**src/rtl/cskipa_accum_42bit.sv**
```systemverilog
// Streaming accumulator: sums a requested number of terms through a carry-skip adder
// and counts adder carry-outs (saturating), with a valid/ready result handshake.

module CSkipA_42bit #(
    parameter int unsigned WIDTH = 42,
    parameter int unsigned BLK   = 4
) (
    input  logic [WIDTH-1:0] i_add_term1,
    input  logic [WIDTH-1:0] i_add_term2,
    output logic [WIDTH-1:0] sum,
    output logic             cout
);
    logic [WIDTH-1:0] p;
    logic [WIDTH-1:0] g;
    logic             carry;
    logic             blk_cin;
    logic             blk_p;

    assign p = i_add_term1 ^ i_add_term2;
    assign g = i_add_term1 & i_add_term2;

    // Ripple inside each BLK-bit group; a fully-propagating group forwards its carry-in.
    always_comb begin
        sum     = '0;
        carry   = 1'b0;
        blk_cin = 1'b0;
        blk_p   = 1'b1;
        for (int unsigned i = 0; i < WIDTH; i++) begin
            if (i % BLK == 0) begin
                blk_cin = carry;
                blk_p   = 1'b1;
            end
            sum[i] = p[i] ^ carry;
            carry  = g[i] | (p[i] & carry);
            blk_p  = blk_p & p[i];
            if ((i % BLK == BLK - 1) || (i == WIDTH - 1)) begin
                carry = blk_p ? blk_cin : carry;
            end
        end
        cout = carry;
    end
endmodule

module cskipa_accum_42bit #(
    parameter int unsigned WIDTH = 42,
    parameter int unsigned CNT_W = 8
) (
    input  logic             i_clk,
    input  logic             i_rst,
    input  logic             i_start,
    input  logic [CNT_W-1:0] i_num_terms,
    input  logic [WIDTH-1:0] i_term,
    input  logic             i_term_valid,
    output logic             o_term_ready,
    output logic [WIDTH-1:0] o_result,
    output logic [CNT_W-1:0] o_carry_cnt,
    output logic             o_result_valid,
    input  logic             i_result_ready,
    output logic             o_busy
);
    localparam logic [1:0] IDLE  = 2'd0;
    localparam logic [1:0] ACCUM = 2'd1;
    localparam logic [1:0] DONE  = 2'd2;

    logic [1:0]       state_q, state_d;
    logic [WIDTH-1:0] acc_q, acc_d;
    logic [CNT_W-1:0] carry_q, carry_d;
    logic [CNT_W-1:0] rem_q, rem_d;
    logic [WIDTH-1:0] add_sum;
    logic             add_cout;

    CSkipA_42bit #(
        .WIDTH (WIDTH),
        .BLK   (4)
    ) u_adder (
        .i_add_term1 (acc_q),
        .i_add_term2 (i_term),
        .sum         (add_sum),
        .cout        (add_cout)
    );

    always_comb begin
        state_d = state_q;
        acc_d   = acc_q;
        carry_d = carry_q;
        rem_d   = rem_q;
        case (state_q)
            IDLE: begin
                if (i_start) begin
                    acc_d   = '0;
                    carry_d = '0;
                    rem_d   = i_num_terms;
                    state_d = (i_num_terms == '0) ? DONE : ACCUM;
                end
            end
            ACCUM: begin
                if (i_term_valid) begin
                    acc_d = add_sum;
                    if (add_cout && (carry_q != {CNT_W{1'b1}})) begin
                        carry_d = carry_q + CNT_W'(1);
                    end
                    rem_d = rem_q - CNT_W'(1);
                    if (rem_q == CNT_W'(1)) begin
                        state_d = DONE;
                    end
                end
            end
            DONE: begin
                if (i_result_ready) begin
                    state_d = IDLE;
                end
            end
            default: state_d = IDLE;
        endcase
    end

    always_ff @(posedge i_clk) begin
        if (i_rst) begin
            state_q <= IDLE;
            acc_q   <= '0;
            carry_q <= '0;
            rem_q   <= '0;
        end else begin
            state_q <= state_d;
            acc_q   <= acc_d;
            carry_q <= carry_d;
            rem_q   <= rem_d;
        end
    end

    assign o_term_ready   = (state_q == ACCUM);
    assign o_result_valid = (state_q == DONE);
    assign o_busy         = (state_q != IDLE);
    assign o_result       = acc_q;
    assign o_carry_cnt    = carry_q;
endmodule
```
**config.mk**
```make
export PLATFORM = asap7
export DESIGN_NAME = cskipa_accum_42bit
export DESIGN_NICKNAME = d
export VERILOG_FILES = /design/src/rtl/cskipa_accum_42bit.sv
export SDC_FILE = /design/constraint.sdc
export NUM_CORES = 1
export LEC_CHECK = 0
export ABC_AREA = 1
export BUFFER_PORTS_ARGS = -buffer_cell BUFx4_ASAP7_75t_R
export CORE_MARGIN = 1.2
export CORE_UTILIZATION = 30
export CORNER = BC
export CTS_BUF_LIST = BUFx16f_ASAP7_75t_R
export DETAILED_ROUTE_END_ITERATION = 16
export PLACE_DENSITY = 0.55
export SLEW_MARGIN = 20
export SYNTH_ARGS = -nofsm -noshare
export SYNTH_HDL_FRONTEND = slang
export SYNTH_HIERARCHICAL = 1
export SYNTH_MINIMUM_KEEP_SIZE = 0
export SYNTH_SLANG_ARGS = --single-unit
export TNS_END_PERCENT = 100
```
**constraint.sdc**
```tcl
# times in ps, capacitances in fF
create_clock -name i_clk -period 1910 [get_ports i_clk]
set_input_delay 286.5 -clock i_clk [delete_from_list [all_inputs] [get_ports i_clk]]
set_output_delay 286.5 -clock i_clk [all_outputs]
set_load 5 [all_outputs]
```
**asap7_excerpts/config.mk**
```make
# From asap7/config.mk (excerpt)
# The design's config.mk overrides what is set with ?=.
export DONT_USE_CELLS          = *x1p*_ASAP7* *xp*_ASAP7*
export DONT_USE_CELLS          += SDF* ICG*
export IO_PLACER_H             ?= M4
export IO_PLACER_V             ?= M5
export MIN_ROUTING_LAYER       ?= M2
export MIN_CLK_ROUTING_LAYER   ?= M4
export MAX_ROUTING_LAYER       ?= M7
```
**asap7_excerpts/tech.lef**
```lef
# From asap7/lef/asap7_tech_1x_201209.lef (excerpt)
LAYER M2
  TYPE ROUTING ;
  DIRECTION HORIZONTAL ;
  WIDTH 0.018 ;
  PITCH 0.045 0.036 ;
END M2
LAYER M3
  TYPE ROUTING ;
  DIRECTION VERTICAL ;
  PITCH 0.036 ;
  WIDTH 0.018 ;
END M3
LAYER M4
  TYPE ROUTING ;
  DIRECTION HORIZONTAL ;
  PITCH 0.048 ;
  WIDTH 0.024 ;
END M4
LAYER M5
  TYPE ROUTING ;
  DIRECTION VERTICAL ;
  PITCH 0.048 ;
  WIDTH 0.024 ;
END M5
LAYER M6
  TYPE ROUTING ;
  DIRECTION HORIZONTAL ;
  PITCH 0.064 ;
  WIDTH 0.032 ;
END M6
LAYER M7
  TYPE ROUTING ;
  DIRECTION VERTICAL ;
  PITCH 0.064 ;
  WIDTH 0.032 ;
  TYPE ROUTING ;
  DIRECTION VERTICAL ;
END M7
# From asap7/lef/asap7sc7p5t_28_R_1x_220121a.lef (excerpt)
SITE asap7sc7p5t
  CLASS CORE ;
  SIZE 0.054 BY 0.270 ;
END asap7sc7p5t
```
**asap7_excerpts/setRC.tcl**
```tcl
# From asap7/setRC.tcl (excerpt)
# kohm/um and fF/um, for estimates until the routed wires are extracted.
set_layer_rc -layer M2 -resistance 4.62311E-02 -capacitance 1.84542E-01
set_layer_rc -layer M3 -resistance 3.63251E-02 -capacitance 1.53955E-01
set_layer_rc -layer M4 -resistance 2.03083E-02 -capacitance 1.89434E-01
set_layer_rc -layer M5 -resistance 1.93005E-02 -capacitance 1.71593E-01
set_layer_rc -layer M6 -resistance 1.18619E-02 -capacitance 1.76146E-01
set_layer_rc -layer M7 -resistance 1.25311E-02 -capacitance 1.47030E-01
set_wire_rc -signal -resistance 3.23151E-02 -capacitance 1.73323E-01
set_wire_rc -clock -resistance 5.13971E-02 -capacitance 1.44549E-01
```
**asap7_excerpts/cells.lib**
```liberty
/* Excerpt of the cell library that the flow read, with its values unchanged. Cells: for some kinds
   of gate, the type with the most instances after synthesis (run 1). It also covers part of the
   worst setup path after layout (run 1). Some of that path's arcs have their delay table, with only
   the index points near the path's slews and loads. Of an arc's conditions, only those that set its
   delay on the path are kept. Further tables are examples, with their first few index points only.
   All files have the units and conditions of the first. Other cells, attributes and tables are
   omitted. */
/* asap7/lib/NLDM/asap7sc7p5t_AO_RVT_FF_nldm_211120.lib.gz */
library (asap7sc7p5t_AO_RVT_FF_nldm_211120) {
  delay_model : table_lookup;
  capacitive_load_unit (1,ff);
  leakage_power_unit : "1pW";
  time_unit : "1ps";
  voltage_unit : "1V";
  input_threshold_pct_fall : 50;
  input_threshold_pct_rise : 50;
  nom_temperature : 0;
  nom_voltage : 0.77;
  output_threshold_pct_fall : 50;
  output_threshold_pct_rise : 50;
  slew_lower_threshold_pct_fall : 10;
  slew_lower_threshold_pct_rise : 10;
  slew_upper_threshold_pct_fall : 90;
  slew_upper_threshold_pct_rise : 90;
  operating_conditions (PVT_0P77V_0C) {
    process : 1;
    temperature : 0;
    voltage : 0.77;
  }
  lu_table_template (delay_template_7x7_x1) {
    variable_1 : input_net_transition;
    variable_2 : total_output_net_capacitance;
  }
  cell (AOI21x1_ASAP7_75t_R) {
    area : 0.11664;
    pin (Y) {
      direction : output;
      function : "(!A1 * !B) + (!A2 * !B)";
      max_capacitance : 23.04;
      timing () {
        related_pin : "B";
        timing_sense : negative_unate;
        timing_type : combinational;
        when : "(A1 * !A2)";
        cell_fall (delay_template_7x7_x1) {
          index_1 ("5, 10, 20");
          index_2 ("0.72, 1.44");
          values ( \
            "5.20291, 6.55455", \
            "6.48864, 8.12205", \
            "8.177, 10.2935" \
          );
        }
      }
    }
    pin (A1) {
      direction : input;
      capacitance : 1.23979;
      rise_capacitance : 1.22328;
      fall_capacitance : 1.23979;
    }
    pin (A2) {
      direction : input;
      capacitance : 1.08977;
      rise_capacitance : 1.08884;
      fall_capacitance : 1.08977;
    }
    pin (B) {
      direction : input;
      capacitance : 1.24162;
      rise_capacitance : 1.24162;
      fall_capacitance : 1.23913;
    }
  }
  cell (AOI22x1_ASAP7_75t_R) {
    area : 0.1458;
    leakage_power () {
      value : 122.703;
    }
    pin (Y) {
      direction : output;
      function : "(!A1 * !B1) + (!A1 * !B2) + (!A2 * !B1) + (!A2 * !B2)";
      max_capacitance : 46.08;
    }
    pin (A1) {
      direction : input;
      capacitance : 1.19891;
      rise_capacitance : 1.19891;
      fall_capacitance : 1.18192;
    }
    pin (A2) {
      direction : input;
      capacitance : 1.33496;
      rise_capacitance : 1.33496;
      fall_capacitance : 1.33453;
    }
    pin (B1) {
      direction : input;
      capacitance : 1.10319;
      rise_capacitance : 1.10246;
      fall_capacitance : 1.10319;
    }
    pin (B2) {
      direction : input;
      capacitance : 1.24856;
      rise_capacitance : 1.23395;
      fall_capacitance : 1.24856;
    }
  }
}
/* asap7/lib/NLDM/asap7sc7p5t_INVBUF_RVT_FF_nldm_220122.lib.gz */
library (asap7sc7p5t_INVBUF_RVT_FF_nldm_211120) {
  lu_table_template (delay_template_7x7_x1) {
    variable_1 : input_net_transition;
    variable_2 : total_output_net_capacitance;
  }
  power_lut_template (power_template_7x7_x1) {
    variable_1 : input_transition_time;
    variable_2 : total_output_net_capacitance;
  }
  cell (INVx1_ASAP7_75t_R) {
    area : 0.04374;
    leakage_power () {
      value : 32.6162;
    }
    pin (Y) {
      direction : output;
      function : "!A";
      max_capacitance : 46.08;
      timing () {
        related_pin : "A";
        timing_sense : negative_unate;
        timing_type : combinational;
        cell_rise (delay_template_7x7_x1) {
          index_1 ("10, 20, 40");
          index_2 ("0.72, 1.44");
          values ( \
            "6.61307, 8.77241", \
            "8.68634, 11.5546", \
            "11.5826, 15.3862" \
          );
        }
      }
      internal_power () {
        related_pin : "A";
        rise_power (power_template_7x7_x1) {
          index_1 ("5, 10, 20");
          index_2 ("0.72, 1.44");
          values ( \
            "0.156114, 0.160783", \
            "0.150311, 0.153121", \
            "0.152338, 0.153436" \
          );
        }
      }
    }
    pin (A) {
      direction : input;
      capacitance : 0.683716;
      rise_capacitance : 0.683678;
      fall_capacitance : 0.683716;
    }
  }
}
/* asap7/lib/NLDM/asap7sc7p5t_OA_RVT_FF_nldm_211120.lib.gz */
library (asap7sc7p5t_OA_RVT_FF_nldm_211120) {
  lu_table_template (delay_template_7x7_x1) {
    variable_1 : input_net_transition;
    variable_2 : total_output_net_capacitance;
  }
  cell (OAI21x1_ASAP7_75t_R) {
    area : 0.11664;
    pin (Y) {
      direction : output;
      function : "(!A1 * !A2) + (!B)";
      max_capacitance : 46.08;
      timing () {
        related_pin : "A2";
        timing_sense : negative_unate;
        timing_type : combinational;
        cell_rise (delay_template_7x7_x1) {
          index_1 ("10, 20, 40");
          index_2 ("2.88, 5.76, 11.52");
          values ( \
            "14.4116, 21.754, 36.3768", \
            "16.8088, 24.1873, 38.8103", \
            "20.5735, 28.794, 43.4584" \
          );
        }
      }
    }
    pin (A1) {
      direction : input;
      capacitance : 1.23921;
      rise_capacitance : 1.23921;
      fall_capacitance : 1.22492;
    }
    pin (A2) {
      direction : input;
      capacitance : 1.07892;
      rise_capacitance : 1.07761;
      fall_capacitance : 1.07892;
    }
    pin (B) {
      direction : input;
      capacitance : 1.37889;
      rise_capacitance : 1.37827;
      fall_capacitance : 1.37889;
    }
  }
}
/* asap7/lib/NLDM/asap7sc7p5t_SIMPLE_RVT_FF_nldm_211120.lib.gz */
library (asap7sc7p5t_SIMPLE_RVT_FF_nldm_250407) {
  lu_table_template (delay_template_7x7) {
    variable_1 : input_net_transition;
    variable_2 : total_output_net_capacitance;
  }
  cell (FAx1_ASAP7_75t_R) {
    area : 0.20412;
    pin (CON) {
      direction : output;
      function : "(!A * !B) + (!A * !CI) + (!B * !CI)";
      max_capacitance : 46.08;
      timing () {
        related_pin : "CI";
        timing_sense : negative_unate;
        timing_type : combinational;
        when : "(!A * B)";
        cell_rise (delay_template_7x7) {
          index_1 ("5, 10, 20, 40");
          index_2 ("0.72, 1.44, 2.88");
          values ( \
            "13.4748, 17.357, 24.9282", \
            "14.9002, 18.8075, 26.4331", \
            "17.9819, 21.8717, 29.5052", \
            "23.0376, 27.7676, 35.8551" \
          );
        }
      }
    }
    pin (SN) {
      direction : output;
      function : "(A * B * !CI) + (A * !B * CI) + (!A * B * CI) + (!A * !B * !CI)";
      max_capacitance : 46.08;
    }
    pin (A) {
      direction : input;
      capacitance : 2.04328;
      rise_capacitance : 2.04328;
      fall_capacitance : 2.0414;
    }
    pin (B) {
      direction : input;
      capacitance : 2.24198;
      rise_capacitance : 2.23871;
      fall_capacitance : 2.24198;
    }
    pin (CI) {
      direction : input;
      capacitance : 1.65129;
      rise_capacitance : 1.64904;
      fall_capacitance : 1.65129;
    }
  }
  cell (NAND2x1_ASAP7_75t_R) {
    area : 0.08748;
    pin (Y) {
      direction : output;
      function : "(!A) + (!B)";
      max_capacitance : 46.08;
      timing () {
        related_pin : "B";
        timing_sense : negative_unate;
        timing_type : combinational;
        cell_fall (delay_template_7x7) {
          index_1 ("40, 80, 160");
          index_2 ("0.72, 1.44, 2.88, 5.76");
          values ( \
            "9.01385, 12.2779, 17.3905, 25.3686", \
            "10.4924, 14.7092, 21.5665, 32.2384", \
            "11.2839, 16.9624, 26.0131, 40.2937" \
          );
        }
      }
    }
    pin (A) {
      direction : input;
      capacitance : 1.07898;
      rise_capacitance : 1.07898;
      fall_capacitance : 1.04531;
    }
    pin (B) {
      direction : input;
      capacitance : 1.08055;
      rise_capacitance : 1.07894;
      fall_capacitance : 1.08055;
    }
  }
  cell (NOR2x1_ASAP7_75t_R) {
    area : 0.08748;
    cell_leakage_power : 45.8729;
    leakage_power () {
      value : 45.8729;
    }
    pin (Y) {
      direction : output;
      function : "(!A * !B)";
      max_capacitance : 46.08;
    }
    pin (A) {
      direction : input;
      capacitance : 1.08944;
      rise_capacitance : 1.05275;
      fall_capacitance : 1.08944;
    }
    pin (B) {
      direction : input;
      capacitance : 1.10419;
      rise_capacitance : 1.10419;
      fall_capacitance : 1.10223;
    }
  }
}
/* asap7/lib/NLDM/asap7sc7p5t_SEQ_RVT_FF_nldm_220123.lib */
library (asap7sc7p5t_SEQ_RVT_FF_nldm_220123) {
  power_lut_template (passive_power_template_7x1) {
    variable_1 : input_transition_time;
  }
  cell (DFFHQNx1_ASAP7_75t_R) {
    area : 0.2916;
    leakage_power () {
      value : 150.698;
    }
    pin (QN) {
      direction : output;
      function : "IQN";
      max_capacitance : 46.08;
    }
    pin (CLK) {
      direction : input;
      capacitance : 0.52201;
      rise_capacitance : 0.517449;
      fall_capacitance : 0.52201;
      internal_power () {
        when : "(!D * !QN)";
        fall_power (passive_power_template_7x1) {
          index_1 ("5, 10");
          values ( \
            "0.729938, 0.724046" \
          );
        }
      }
    }
    pin (D) {
      direction : input;
      capacitance : 0.62135;
      rise_capacitance : 0.62135;
      fall_capacitance : 0.619256;
    }
    ff (IQN,IQNN) {
      clocked_on : "CLK";
      next_state : "!D";
    }
  }
}
```
; Cells and area after synthesis (run 1), for the excerpt's cell types
[synth_cell_usage]
columns = cell_type, count, total_area_um2
row1 = INVx1, 144, 6.299
row2 = NOR2x1, 68, 5.949
row3 = DFFHQNx1, 60, 17.496
row4 = AOI22x1, 42, 6.124
row5 = FAx1, 41, 8.369
row6 = NAND2x1, 37, 3.237
row7 = AOI21x1, 28, 3.266
row8 = OAI21x1, 10, 1.166
row9 = other types (19), 65, 6.998
row10 = all cells, 495, 58.903

; Slew, load and delay along the final worst setup path (run 1)
; Extracted parasitics: loads include the wires, and delays are computed at the effective capacitance, not at the whole load.
[layout_path_start]
path_kind = input-to-reg
input_arrival_ps = 286.5
[layout_arcs]
columns = cell_type, arc, edge_in_out, wire_delay_in_ps, in_slew_ps, fanout, load_fF, arc_delay_ps, t_out_ps
row1 = BUFx4, A -> Y, fall -> fall, 0.1, 0.2, 2, 3.05, 17.5, 304.1
row2 = AND2x2, B -> Y, fall -> fall, 0.6, 9.9, 1, 1.71, 15.9, 320.6
row3 = FAx1, CI -> CON, fall -> rise, 0.1, 8.4, 1, 0.87, 15.2, 335.9
row4 = INVx1, A -> Y, rise -> fall, 0.1, 27.7, 1, 1.99, 12.9, 348.9
row5 = FAx1, CI -> CON, fall -> rise, 0.4, 16.9, 1, 0.72, 17.0, 366.3
row6 = INVx1, A -> Y, rise -> fall, 0.0, 26.4, 1, 1.81, 12.2, 378.5
row7 = FAx1, CI -> CON, fall -> rise, 0.1, 15.5, 1, 0.73, 16.6, 395.3
row8 = INVx1, A -> Y, rise -> fall, 0.0, 26.4, 1, 1.69, 11.9, 407.2
row9 = FAx1, CI -> CON, fall -> rise, 0.1, 14.8, 1, 0.72, 16.4, 423.7
row10 = INVx1, A -> Y, rise -> fall, 0.0, 26.3, 1, 1.77, 12.0, 435.7
row11 = FAx1, CI -> CON, fall -> rise, 0.2, 15.3, 1, 0.73, 16.6, 452.5
row12 = INVx1, A -> Y, rise -> fall, 0.0, 26.4, 1, 1.80, 12.2, 464.7
row13 = [65 not listed], -, -, -, -, -, -, -, -
row14 = INVx1, A -> Y, rise -> fall, 0.0, 26.7, 1, 1.80, 12.2, 1411.4
row15 = FAx1, CI -> CON, fall -> rise, 0.2, 15.5, 1, 0.79, 17.0, 1428.5
row16 = INVx1, A -> Y, rise -> fall, 0.1, 27.0, 1, 1.68, 11.9, 1440.5
row17 = FAx1, CI -> CON, fall -> rise, 0.1, 14.9, 1, 0.74, 16.5, 1457.1
row18 = INVx1, A -> Y, rise -> fall, 0.0, 26.5, 1, 1.72, 12.0, 1469.1
row19 = FAx1, CI -> CON, fall -> rise, 0.1, 15.0, 1, 0.78, 16.8, 1486.0
row20 = INVx1, A -> Y, rise -> fall, 0.1, 26.9, 2, 2.34, 13.9, 1500.0
row21 = INVx1, A -> Y, fall -> rise, 0.3, 18.2, 1, 1.36, 10.7, 1511.0
row22 = AOI21x1, B -> Y, rise -> fall, 0.1, 13.0, 1, 1.14, 8.0, 1519.1
row23 = OAI21x1, A2 -> Y, fall -> rise, 0.1, 11.0, 8, 10.21, 32.5, 1551.7
row24 = NAND2x1, B -> Y, rise -> fall, 1.8, 78.1, 1, 1.44, 14.5, 1568.0
row25 = AOI21x1, A1 -> Y, fall -> rise, 0.1, 21.5, 1, 0.68, 9.5, 1577.7
[layout_path_end]
arrival_ps = 1577.7
t_required_ps = 1931.8
setup_slack_ps = 354.1

==> impl_metrics.json, run 1 <==
{
  "outcome": "finished clean",
  "hp-class": "reg2reg",
  "core_area_sq_um": 191.8,
  "synth.avg_cell_area_sq_um": 0.1190,
  "fin_crit_ps": 1556,
  "hold_slack_ps": 44.39,
  "root_buffer": "BUFx16f",
  "num_io_pins": 108,
  "leakage_nw": 49.48,
  "grt_pass1_vias": 4068,
  "tightest_slew_ps": 222.3,
  "multiInputGateArea_sq_um": 33.53,
  "path_common_cell": "INVx1",
  "cts_setup_buffers": 0,
  "stdcell_count": 702,
  "grt_max_degree": 57,
  "insertedDiodeCount": 0,
  "area_delta_synth_final_pct": 26.81,
  "ant_nets": 0,
  "vias": 3962,
  "crit_buf_inv": 43,
  "routed_wl_um": 1151,
  "numCtsBuffers": 9,
  "die_width_um": 16.41,
  "p_per_area_mw_per_mm2": 3514,
  "tns_ps": 0,
  "crit_type": "in2reg",
  "arrival_ps": 1578,
  "dp_hpwl_um": 888.4,
  "dp.cells": 687,
  "fmax_mhz": 642.7,
  "drive_gt1_share_pct": 25.17,
  "port_buffers": 107,
  "path_delay_family": "adder cells",
  "crit_path_end_kind": "flop",
  "critPathLaunchType": "primary input",
  "vias_per_cell": 5.644,
  "clk_path_buf_depth": 2,
  "drtIter0Drc": 62,
  "grt_usage_pct": 5.499,
  "fillers": 965,
  "grt_pass1_wl_um": 1912,
  "totalPowerFinal_uw": 262.5,
  "finalCoreUtilization_pct": 38.93,
  "yosys_warnings": 33,
  "clk_latency_ps": 37,
  "synth_fp_nets": 591,
  "dieArea_sq_um": 269.4,
  "initial_core_util_pct": 30.70,
  "layout.nets": 692,
  "setup_viol": 0,
  "drc": 0,
  "post_cts_resized": 0,
  "path_clk_slew_ps": 8,
  "hold_buffers": 0,
  "cts_max_level": 3,
  "wire_per_inst_um": 1.640,
  "rsz0062_at_grt": "false",
  "hold_viol": 0,
  "cp.required_ps": 1932,
  "ir_worst_vdd_uv": 771.9,
  "core.rowCount": 51,
  "placed_cell_area_sq_um": 71.41,
  "drt-pass1-iter-count": 3,
  "slew_violations": 0,
  "postLayoutCellArea_sq_um": 74.69,
  "critPathMaxFanout": 8,
  "grt.overflow.total": 0,
  "cap_viol_max_count": 0,
  "ys_seq_elements": 60,
  "fin_crit_sh_pct": 81.46,
  "place.gp.congestion": 0.5203,
  "ys_seq_area_share_pct": 29.70,
  "die_y_um": 16.41,
  "slowest_stage": "OAI21x1",
  "synthCells": 495,
  "syn_area_sq_um": 58.90,
  "register_area_sq_um": 17.50,
  "fin_skew_ps": 2.856,
  "max-slew-margin-rel_pct": 30.54,
  "worst_slack_ps": 354.1,
  "cts.sinks": 60,
  "cts_tree": "done",
  "place_ws_ps": 305.2,
  "ff2ff_setup_slack_ps": 568,
  "yosysUniqueCellTypes": 27,
  "slowest_delay_ps": 32
}
## worst register-to-register path, delay by kind of cell, from the launching register on
kind                       cells  stage delay, ps
DFF                            1              35
AOI/OAI and AO/OA              3              50
and+or+nand+nor                2              38
adders and majority gates     41             684
buffers and inverters         43             523
## where the power goes
part	internal, mW	switching (mW)	total [mW]
Sequential	0.0619	0.00861	0.0706
Clock	0.0439	0.0233	0.0671
Combinational	0.0439	0.0809	0.125
Total	0.150	0.113	0.263
## registers in the layout, summed over array words and instances, names as in the netlist
| register | cells |
|---|---|
| o_result | 42 |
| o_carry_cnt | 8 |
| rem_q | 8 |
| state_q | 2 |
## kinds of logic (layout without fill, tap and decap cells)
family / Yosys count / after routing / share of synthesized area, %
AO/OA/AOI/OAI: 97 / 97 / 20.72
XOR/XNOR: 2 / 2 / 0.5693
adder cells (fa/ha/maj): 41 / 41 / 14.21
buffers and inverters: 163 / 268 / 13.47
flip-flops: 60 / 60 / 29.70
AND/OR/NAND/NOR: 132 / 132 / 21.34
## per-layer routing
layer | vias up | share of wire [%] | routed length [um] | track usage [%]
M7 | - | 0 | 0 | 0
M6 | 0 | 0 | 0 | 0
M5 | 0 | 4.9 | 56 | 2.081
M4 | 58 | 8.9 | 102 | 2.251
M3 | 169 | 44 | 508 | 9.924
M2 | 2144 | 42 | 485 | 12.76
M1 | 1591 | - | - | -
## cells in the mapped netlist (all sizes together)
cell | n | area (sq um)
INV | 145 | 6.401
NOR2 | 70 | 6.240
DFFHQN | 60 | 17.50
AOI22 | 42 | 6.124
FA | 41 | 8.369
NAND2 | 39 | 3.528
AOI21 | 28 | 3.266
BUF | 18 | 1.531
AND2 | 11 | 0.9623
AO21 | 11 | 0.9623
OAI21 | 10 | 1.166
NAND3 | 5 | 0.9331
OA21 | 5 | 0.5103
OR2 | 3 | 0.2624
NOR3 | 2 | 0.4520
XOR2 | 2 | 0.3353
AND3 | 1 | 0.08748
AOI211 | 1 | 0.1750
OR4 | 1 | 0.1021
## path summary, 6_finish.rpt
check | startpoint | endpoint | depth (start not counted)
max | i_term[0] | o_carry_cnt[0] | 89
min | rem_q[0] | rem_q[0] | 1
max reg2reg | o_result[0] | o_carry_cnt[0] | 89
min reg2reg | rem_q[0] | rem_q[0] | 1
## cell type report
class	count	share of cell area, %
Sequential cell	60	23.42
Inverter	145	8.569
Timing Repair Buffer	108	14.74
Clock inverter	6	0.5270
Tap cell	102	3.982
Multi-Input combinational cell	272	44.90
Clock buffer	9	3.865
## layout by cell type, fill, tap and decap left out, types with 4 or more instances in the layout
master    instances
BUFx4           107
NOR2x1           67
DFFHQNx1         60
AOI22x1          42
AOI21x1          28
INVx1           144
NAND2x1          37
FAx1             41
AO21x1           11
OA21x2            5
BUFx16f           9
AND2x2           11
OAI21x1          10
NAND3x1           4
Power figures use the tool's default switching activity.
==> run 2: changes to the inputs <==
ABC_AREA = 0   (was 1)
PLACE_DENSITY = 0.56   (was 0.55)
clock period = 1617 ps   (was 1910 ps; I/O delays follow)
==> run 2 against run 1 <==
Final cell count shrank 6.1%. Clock skew is essentially flat. Non-clock buffer count did not move. Power down 19%. Critical path type unchanged. Largest cell class unchanged. Largest power group is now the clock network.
==> impl_metrics.json, run 2 <==
{
  "p_per_area_mw_per_mm2": 3106,
  "synth_fp_nets": 559,
  "hold_slack_ps": 40.53,
  "yosysUniqueCellTypes": 29,
  "syn_area_sq_um": 53.86,
  "cap_viol_max_count": 0,
  "cp.required_ps": 1648,
  "dp.cells": 643,
  "die_width_um": 15.80,
  "fmax_mhz": 663.9,
  "p_switching_uw": 66.68,
  "rsz0062_at_grt": "false",
  "synth_top_cell_area_share_pct": 32.49,
  "core_area_sq_um": 176.5,
  "grt_pass1_wl_um": 1897,
  "port_buffers": 107,
  "crit_type": "in2reg",
  "cts_tree": "done",
  "synthFlopType": "DFFHQNx1",
  "synthCells": 463,
  "grt_usage_pct": 5.872,
  "p_clk_share_pct": 36.2,
  "drc": 0,
  "grt_max_degree": 57,
  "yosysMostFrequentCell": "INVx1",
  "clk_path_buf_depth": 2,
  "fin_crit_sh_pct": 93.15,
  "place.gp.congestion": 0.5377,
  "outcome": "finished clean",
  "hold_viol": 0,
  "fin_skew_ps": 2.829,
  "synth.avg_cell_area_sq_um": 0.1163,
  "clk_latency_ps": 38,
  "tightest_slew_ps": 174.3,
  "arrival_ps": 1537,
  "min-delay-start": "o_carry_cnt[5]",
  "num_io_pins": 108,
  "insertedDiodeCount": 0,
  "synth-async-reset-ratio_pct": 0,
  "finalCoreUtilization_pct": 39.01,
  "pwr-share-comb_pct": 31.6,
  "dieArea_sq_um": 249.6,
  "core.rowCount": 49,
  "initial_core_util_pct": 30.52,
  "cts.sinks": 60,
  "wire_per_inst_um": 1.731,
  "fin_crit_ps": 1506,
  "p_int_uw": 147.0,
  "cts_max_level": 3,
  "setup_viol": 0,
  "synth.area.top_cells": "DFFHQNx1 (32%), FAx1 (16%), INVx1 (12%), AO32x1 (9.7%), AND2x2 (7.6%)",
  "stdcell_count": 659,
  "numCtsBuffers": 9,
  "vias_per_cell": 5.933,
  "drtIter0Drc": 118,
  "area_delta_synth_final_pct": 27.80,
  "die_y_um": 15.80,
  "slew_violations": 0,
  "cts_setup_buffers": 0,
  "hp-class": "reg2reg",
  "drive_gt1_share_pct": 34.05,
  "worstReg2RegEnd": "o_carry_cnt[2]",
  "ir_worst_vdd_uv": 741.8,
  "crit_path_end_kind": "flop",
  "ant_nets": 0,
  "post_cts_resized": 0,
  "ys_seq_elements": 60,
  "routed_wl_um": 1141,
  "power_frac_seq_pct": 32.2,
  "critPathMaxFanout": 4,
  "grt.overflow.total": 0,
  "whs_endpoint": "o_carry_cnt[5]",
  "slowest_stage": "OA211x2",
  "tns_ps": 0,
  "ys_seq_area_share_pct": 32.49,
  "slowest_delay_ps": 28,
  "max-slew-margin-rel_pct": 45.52,
  "synth_commonest_cells": "INVx1 (145), DFFHQNx1 (60), AND2x2 (47), AO32x1 (45), FAx1 (41)",
  "final_common_cell": "INVx1",
  "reg2reg_depth": 88,
  "drt-pass1-iter-count": 4,
  "dp_hpwl_um": 824,
  "largest_register_ffs": 42,
  "yosys_warnings": 33,
  "min_path_cells": 1,
  "totalPowerFinal_uw": 213.8,
  "leakage_nw": 45.75,
  "layout.nets": 652,
  "grt_pass1_vias": 4061,
  "root_buffer": "BUFx16f",
  "switching_share_pct": 31.19,
  "vias": 3910,
  "hold_buffers": 0,
  "crit-reg2reg-launch": "o_result[0]",
  "critPathLaunchType": "primary input",
  "final_cell_mix": "INVx1 (149), BUFx4 (107), DFFHQNx1 (60), AND2x2 (47), AO32x1 (45)",
  "path_clk_slew_ps": 7,
  "ff2ff_setup_slack_ps": 281,
  "yosys.area.top_type": "DFFHQNx1"
}
-- run 2: cell count changes after synthesis, sizes merged, moves of 5 or more --
cell | previous run | this run
BUF | 18 | 26
OR3 | 0 | 8
AND3 | 1 | 14
OA211 | 0 | 5
AOI21 | 28 | 5
AND2 | 11 | 47
NOR2 | 70 | 5
AO32 | 0 | 45
NAND3 | 5 | 0
OA21 | 5 | 11
AND4 | 0 | 9
AOI22 | 42 | 0
NAND2 | 39 | 8
-- run 2: area by class of cell --
class / instances / area, sq um
tap: 98 / 2.858
multi-input combinational: 230 / 27.76
clock inverter: 7 / 0.3499
timing repair buffer: 108 / 11.01
inverter: 147 / 6.474
fill: 882 / 107.6
clock buffer: 9 / 2.887
sequential: 60 / 17.50
-- run 2: per-layer routing --
layer  global-route usage [%]  wire [um]  vias up
M1                          -          -     1566
M2                      13.08        465     2073
M3                      10.61        500      218
M4                      3.422        126       53
M5                      1.832         48        0
M6                          0          0        0
M7                          0          0        -
-- run 2: logic make-up (layout without fill, tap and decap cells) --
| kind of cell | count (synthesis) | after routing | synth area share [%] |
|---|---|---|---|
| adder cells (fa/ha/maj) | 41 | 41 | 15.54 |
| buffers and inverters | 173 | 271 | 15.97 |
| AND/OR/NAND/NOR | 100 | 100 | 17.03 |
| XOR/XNOR | 1 | 1 | 0.3249 |
| flip-flops | 60 | 60 | 32.49 |
| AO/OA/AOI/OAI | 88 | 88 | 18.65 |
-- run 2: stage by stage --
stage / area (sq um) / worst slack (ps)
floorplan: 53.86 / 115.0
global placement: 65.60 / 58.87
detailed placement: 65.60 / 57.31
CTS: 68.83 / 93.51
global route: 68.83 / 20.50
finish: 68.83 / 110.8
-- run 2: power by group through the flow --
stage / clock network, mW / logic, mW / registers [mW]
4_1_cts: 0.0787 / 0.0681 / 0.0688
3_3_place_gp: 0 / 0.0676 / 0.0699
5_1_grt: 0.0806 / 0.0714 / 0.0690
2_1_floorplan: 0 / 0.0561 / 0.0682
3_5_place_dp: 0 / 0.0679 / 0.0700
6_report: 0.0774 / 0.0676 / 0.0688
-- run 2: worst max-delay path by stage --
stage / from / endpoint / depth (start not counted)
6_report: i_term[0] / o_carry_cnt[2] / 88
5_1_grt: i_term[0] / o_carry_cnt[5] / 88
4_1_cts: i_term[0] / o_carry_cnt[2] / 88
3_5_place_dp: i_term[0] / o_carry_cnt[2] / 88
3_3_place_gp: i_term[0] / o_carry_cnt[2] / 88
2_1_floorplan: i_term[0] / o_carry_cnt[2] / 87
-- run 2: worst max-delay path: cells and delay by family --
kind,cells,cell delay (ps)
fa+ha+maj,41,682
buf+inv,42,507
simple gates,3,51
compound gates,2,47
